### src/rtl/passcode_attempt_controller.sv
// Passcode entry sequencer: collects BCD keypad digits, checks a full code, counts failures, times lockout.
// Latency: every output is registered; the verdict appears one cycle after the CHECK cycle that follows the last digit.
// Backpressure: none; digits arriving in CHECK/UNLOCKED/LOCKOUT are dropped, and so are non-BCD digits.
//
// Ports:
//   Clock, Reset     rising-edge clock, synchronous active-high reset
//   Digit_In         keypad digit (BCD 0..9, qualified by Digit_Valid)
//   Digit_Valid      one-cycle strobe for Digit_In
//   Clear            abandon the entry in progress (ENTRY only)
//   Relock           leave UNLOCKED
//   Attempt_Count    failures so far, 4'hF while locked out (feeds the 7-segment decoder)
//   Entry_Pos        digits collected in the current entry
//   Unlocked         high while UNLOCKED
//   Locked_Out       high while LOCKOUT
//   Fail_Pulse       one-cycle strobe per wrong code
module passcode_attempt_controller #(
  parameter int                      CODE_LEN      = 4,
  parameter logic [4*CODE_LEN-1:0]   PASSCODE      = 16'h1234,
  parameter int                      MAX_TRIES     = 4,
  parameter int                      LOCK_CYCLES   = 1000,
  parameter int                      ENTRY_TIMEOUT = 500
) (
  input  logic       Clock,
  input  logic       Reset,
  input  logic [3:0] Digit_In,
  input  logic       Digit_Valid,
  input  logic       Clear,
  input  logic       Relock,
  output logic [3:0] Attempt_Count,
  output logic [2:0] Entry_Pos,
  output logic       Unlocked,
  output logic       Locked_Out,
  output logic       Fail_Pulse
);

  // One timer serves both the inter-digit timeout and the lockout,
  // since the two are never active at the same time.
  localparam int TMAX = (LOCK_CYCLES > ENTRY_TIMEOUT) ? LOCK_CYCLES : ENTRY_TIMEOUT;
  localparam int TW   = $clog2(TMAX + 1);
  localparam int CW   = 4 * CODE_LEN;

  typedef enum logic [2:0] {
    ST_IDLE,
    ST_ENTRY,
    ST_CHECK,
    ST_UNLOCKED,
    ST_LOCKOUT
  } state_t;

  state_t          state_q, state_d;
  logic [CW-1:0]   code_q, code_d;
  logic [TW-1:0]   timer_q, timer_d;
  logic [3:0]      count_d;
  logic [2:0]      pos_d;
  logic            unlocked_d;
  logic            locked_d;
  logic            fail_d;
  logic            digit_ok;
  logic            last_digit;

  assign digit_ok   = Digit_Valid && (Digit_In <= 4'd9);
  // Compared in int so CODE_LEN=8 is recognised even though the 3-bit
  // Entry_Pos wraps to 0 while sitting in CHECK.
  assign last_digit = (int'(Entry_Pos) + 1) == CODE_LEN;

  always_comb begin
    state_d    = state_q;
    code_d     = code_q;
    timer_d    = timer_q;
    count_d    = Attempt_Count;
    pos_d      = Entry_Pos;
    unlocked_d = Unlocked;
    locked_d   = Locked_Out;
    fail_d     = 1'b0;

    case (state_q)
      ST_IDLE: begin
        if (digit_ok) begin
          code_d  = {code_q[CW-5:0], Digit_In};
          pos_d   = 3'd1;
          timer_d = '0;
          state_d = ST_ENTRY;
        end
      end

      ST_ENTRY: begin
        if (Clear) begin
          pos_d   = '0;
          code_d  = '0;
          timer_d = '0;
          state_d = ST_IDLE;
        end else if (digit_ok) begin
          code_d  = {code_q[CW-5:0], Digit_In};
          pos_d   = Entry_Pos + 3'd1;
          timer_d = '0;
          if (last_digit) begin
            state_d = ST_CHECK;
          end
        end else if (timer_q == TW'(ENTRY_TIMEOUT - 1)) begin
          // Idle for ENTRY_TIMEOUT cycles since the last accepted digit.
          pos_d   = '0;
          code_d  = '0;
          timer_d = '0;
          state_d = ST_IDLE;
        end else begin
          timer_d = timer_q + TW'(1);
        end
      end

      ST_CHECK: begin
        pos_d   = '0;
        code_d  = '0;
        timer_d = '0;
        if (code_q == PASSCODE) begin
          count_d    = '0;
          unlocked_d = 1'b1;
          state_d    = ST_UNLOCKED;
        end else if ((int'(Attempt_Count) + 1) < MAX_TRIES) begin
          count_d = Attempt_Count + 4'd1;
          fail_d  = 1'b1;
          state_d = ST_IDLE;
        end else begin
          // The decoder renders 4'hF as "F", marking lockout on the display.
          count_d  = 4'hF;
          fail_d   = 1'b1;
          locked_d = 1'b1;
          state_d  = ST_LOCKOUT;
        end
      end

      ST_UNLOCKED: begin
        if (Relock) begin
          unlocked_d = 1'b0;
          state_d    = ST_IDLE;
        end
      end

      ST_LOCKOUT: begin
        // timer_q is 0 on the first lockout cycle, so exiting at
        // LOCK_CYCLES-1 holds Locked_Out for exactly LOCK_CYCLES cycles.
        if (timer_q == TW'(LOCK_CYCLES - 1)) begin
          timer_d  = '0;
          locked_d = 1'b0;
          count_d  = '0;
          state_d  = ST_IDLE;
        end else begin
          timer_d = timer_q + TW'(1);
        end
      end

      default: begin
        state_d    = ST_IDLE;
        code_d     = '0;
        timer_d    = '0;
        count_d    = '0;
        pos_d      = '0;
        unlocked_d = 1'b0;
        locked_d   = 1'b0;
      end
    endcase
  end

  always_ff @(posedge Clock) begin
    if (Reset) begin
      state_q       <= ST_IDLE;
      code_q        <= '0;
      timer_q       <= '0;
      Attempt_Count <= '0;
      Entry_Pos     <= '0;
      Unlocked      <= 1'b0;
      Locked_Out    <= 1'b0;
      Fail_Pulse    <= 1'b0;
    end else begin
      state_q       <= state_d;
      code_q        <= code_d;
      timer_q       <= timer_d;
      Attempt_Count <= count_d;
      Entry_Pos     <= pos_d;
      Unlocked      <= unlocked_d;
      Locked_Out    <= locked_d;
      Fail_Pulse    <= fail_d;
    end
  end

endmodule

### config.mk
export PLATFORM = asap7
export DESIGN_NAME = passcode_attempt_controller
export DESIGN_NICKNAME = d
export VERILOG_FILES = /design/src/rtl/passcode_attempt_controller.sv
export SDC_FILE = /design/constraint.sdc
export NUM_CORES = 1
export LEC_CHECK = 0
export BUFFER_PORTS_ARGS = -buffer_cell BUFx2_ASAP7_75t_R
export CELL_PAD_IN_SITES_DETAIL_PLACEMENT = 0
export CELL_PAD_IN_SITES_GLOBAL_PLACEMENT = 1
export CORE_UTILIZATION = 31
export CORNER = BC
export CTS_BUF_LIST = BUFx8_ASAP7_75t_R
export CTS_CLUSTER_DIAMETER = 10
export DETAILED_ROUTE_END_ITERATION = 8
export GPL_TIMING_DRIVEN = 0
export HOLD_SLACK_MARGIN = 8.0
export MAX_ROUTING_LAYER = M5
export PLACE_DENSITY = 0.72
export REMOVE_ABC_BUFFERS = 1
export SLEW_MARGIN = 20
export SYNTH_ARGS = -nofsm -noshare
export SYNTH_HDL_FRONTEND = slang
export SYNTH_SLANG_ARGS = --single-unit
### constraint.sdc
# times in ps, capacitances in fF
create_clock -name Clock -period 190 [get_ports Clock]
set_input_delay 19 -clock Clock [delete_from_list [all_inputs] [get_ports Clock]]
set_output_delay 19 -clock Clock [all_outputs]
set_load 0.5 [all_outputs]
==> results by group <==
Timing
  – Final Slew Violations: 0
  – Clock skew: 2.31 ps
  – Slew at the pin closest to its max-slew limit: 124 ps
  – Fin crit share: 1.10
  – Fmax: 4790 MHz
  – Final setup violation count: 27
  – Setup ws final: -18.9 ps
  – RSZ-0062 raised after global routing: true
  – Final Critical Period: 209 ps
  – WHS: 12.6 ps
  – Slew headroom: 0.611
  – Final Hold Viols: 0

Critical path
  – Crit Path Max Fanout: 9
  – R2r endpoint: code_q[14]
  – Critical path's largest stage delay: 49 ps
  – Critical-path cell list: BUFx6f, NOR2x2, AND4x1, AO221x2, NAND3x2, BUFx6f, OR3x1, AOI21x1
  – CP max-delay cell: DFFHQNx2
  – CP most frequent cell: BUFx6f
  – Worst R2R Path Depth: 8
  – Worst Path Required: 214 ps
  – Critical path launch point type: flop
  – Flop2flop setup slack: -19 ps
  – Crit end category: flop
  – Crit Path Category: reg2reg
  – FF-to-FF Start: timer_q[1]
  – Critical path buffers and inverters: 2
  – Worst Path Arrival: 232 ps
  – Crit-path leading delay family: simple AND/OR/NAND/NOR gates

Worst hold path
  – HP Class: in2reg
  – Hold depth: 2
  – Worst hold path endpoint: code_q[12]
  – Worst hold start: Reset

Die
  – # IOs: 19
  – Die Y: 11.9 um
  – Die W: 11.9 um
  – Initial core utilization: 0.317
  – Die area: 141 um^2
  – Core box area: 95.5 um^2
  – Row count: 36

Clock network
  – Clock transition at path regs: 13 ps
  – CTS Sinks: 38
  – Skew-Pair Late Insertion Delay: 37 ps
  – CTS Root Cell: BUFx8
  – Max Buffers Root-to-Sink: 2
  – CTS tree: done
  – CTS Buf Count: 5
  – H-tree Lvls: 2

Yosys
  – Mean post-synth cell area: 0.125 um^2
  – Post-Syn Instances: 242
  – Syn. warnings: 1
  – Main combinational cell family by area after synthesis: simple AND/OR/NAND/NOR gates
  – Synth unique cells: 28
  – Seq cells post-synth: 38
  – Post-Syn Area: 30.3 um^2
  – Xor-xnor portion of the synthesized cell area: 0.0106
  – Simple-Gate Fraction of Synth Area: 0.340
  – Post-synthesis adder-cell area fraction: 0
  – Complex-gate fraction of the synthesized area: 0.201
  – Seq/Total Area, Yosys: 0.366

Placement
  – Dpl cell area: 32.3 um^2
  – Placed cells: 318
  – Placer congestion estimate: 0.559
  – IO buf count: 18
  – Post-DP HPWL: 360 um
  – Place WS: -61.2 ps

Pwr
  – Switching share of power: 0.361
  – Sw Pwr: 0.476 mW
  – Leakage: 27.0 nW
  – Comb power frac: 0.492
  – Register share of total power: 0.310
  – Peak supply drop: 7.85 mV
  – P per Cell Area: 34,200 nW/um^2
  – Internal: 0.842 mW
  – Clock Power Share: 0.198

Global route
  – Total congestion overflow: 0
  – First-pass GRT wire length: 995 um
  – All-layer global routing usage: 0.0708
  – Vias in the first global route: 2,193
  – Largest net degree at the start of global routing: 24

Route
  – Post-route ant nets: 0
  – Initial DRC count: 65
  – Initial DRT Pass Iterations: 2
  – Via/cell ratio: 6.36
  – Final WL: 601 um
  – Wl on M2: 263 um
  – Routed len/inst: 1.61 um
  – WL M4: 35 um
  – Top sig layer: M5
  – Routed vias: 2,371
  – # DRC: 0
  – M3 routed WL: 288 um

Finish
  – Commonest non-fill, non-tap cell in the layout: BUFx3
  – Final Cell Area: 38.6 um^2
  – Share of cells above drive strength 1: 0.435
  – Syn-to-layout area delta: 27.2%
  – Antenna Cells: 0
  – Commonest non-fill, non-tap cells in the layout: BUFx3 (34), DFFHQNx1 (31), INVx1 (22), BUFx2 (22), NAND2x1 (20)
  – Nets: 309
  – Fin cells: 373

Status
  – Outcome: finished with violations
  – Failing checks: negative setup slack

Job
  – Max_cap viols: 0
==> cells in the mapped netlist (all sizes together) <==
cell | instances | area (um^2)
OR4 | 5 | 0.510
OR5 | 2 | 0.233
BUF | 14 | 1.47
OR3 | 23 | 2.07
NAND3 | 1 | 0.292
AO32 | 3 | 0.350
OA211 | 5 | 0.583
AO221 | 1 | 0.160
AND5 | 4 | 0.467
XOR2 | 2 | 0.321
OR2 | 11 | 0.962
AND3 | 13 | 1.25
DFFHQN | 38 | 11.1
NOR2 | 9 | 0.787
OAI22 | 2 | 0.292
AOI211 | 1 | 0.175
OA21 | 10 | 1.02
OAI21 | 5 | 0.583
AND2 | 9 | 0.787
AO21 | 12 | 1.05
INV | 24 | 1.05
AOI21 | 16 | 1.87
AND4 | 10 | 1.02
NAND2 | 22 | 1.92
==> power by group through the flow <==
stage	combinational [mW]	clock, mW	sequential [mW]
3_5_place_dp	0.442	0	0.432
2_1_floorplan	0.378	0	0.426
3_3_place_gp	0.441	0	0.433
4_1_cts	0.625	0.263	0.408
5_1_grt	0.676	0.273	0.411
6_report	0.648	0.261	0.409
==> layer usage <==
metal / vias up / track usage
M4: 11 / 0.0150
M5: 0 / 0.0159
M2: 1321 / 0.128
M7: - / -
M3: 78 / 0.106
M6: 0 / -
M1: 961 / -
==> through the flow <==
stage                     total power, mW  utilization  TNS [ps]
after floorplan                     0.804            -      -814
after global placement              0.874        0.338     -1338
after detailed placement            0.874        0.338     -1292
after CTS                            1.30        0.396      -347
after global routing                 1.36        0.404      -478
final                                1.32        0.404      -369
==> state kept, by name, indices dropped and copies added (netlist names) <==
| signal | cells |
|---|---|
| code_q | 16 |
| Locked_Out | 1 |
| Entry_Pos | 3 |
| Unlocked | 1 |
| state_q | 3 |
| timer_q | 10 |
| Fail_Pulse | 1 |
| Attempt_Count | 3 |
==> worst reg2reg max path, delay by kind of cell (launching register included) <==
| kind | cells | stage delay [ps] |
|---|---|---|
| AO/OA/AOI/OAI | 2 | 45 |
| buffers and inverters | 2 | 36 |
| flip-flops | 1 | 49 |
| AND/OR/NAND/NOR | 4 | 67 |
==> cell type report <==
type,instances,area [um^2]
inverter,24,1.08
multi-input combinational,168,17.4
timing repair buffer,63,5.60
fill,478,57.0
sequential,38,11.2
tap,72,2.10
clock buffer,6,1.05
clock inverter,2,0.146
==> what timing repair did <==
action | 4_1_cts | 5_1_grt
setup buffers | 35 | 6
cloned | 2 | 0
pin swaps | 21 | 12
hold buffers | 3 | 1
resized for setup | 18 | 3
setup endpoints to repair | 36 | 33
endpoints found under the hold margin | 3 | 1
==> worst max path at each step <==
stage                    start            to  depth (start not counted)
floorplan           state_q[0]    timer_q[8]                          6
finish              timer_q[1]    code_q[14]                          8
global placement    state_q[0]    timer_q[8]                          6
detailed placement  state_q[0]    timer_q[8]                          6
CTS                 timer_q[1]    code_q[14]                          8
global route        timer_q[0]  Entry_Pos[0]                          8
==> logic make-up after synthesis <==
| group | Yosys count |
|---|---|
| AOI/OAI and AO/OA | 55 |
| xor gates and xnor gates | 2 |
| buffers and inverters | 38 |
| DFF | 38 |
| and+or+nand+nor | 109 |
(Power assumes the default switching activity.)
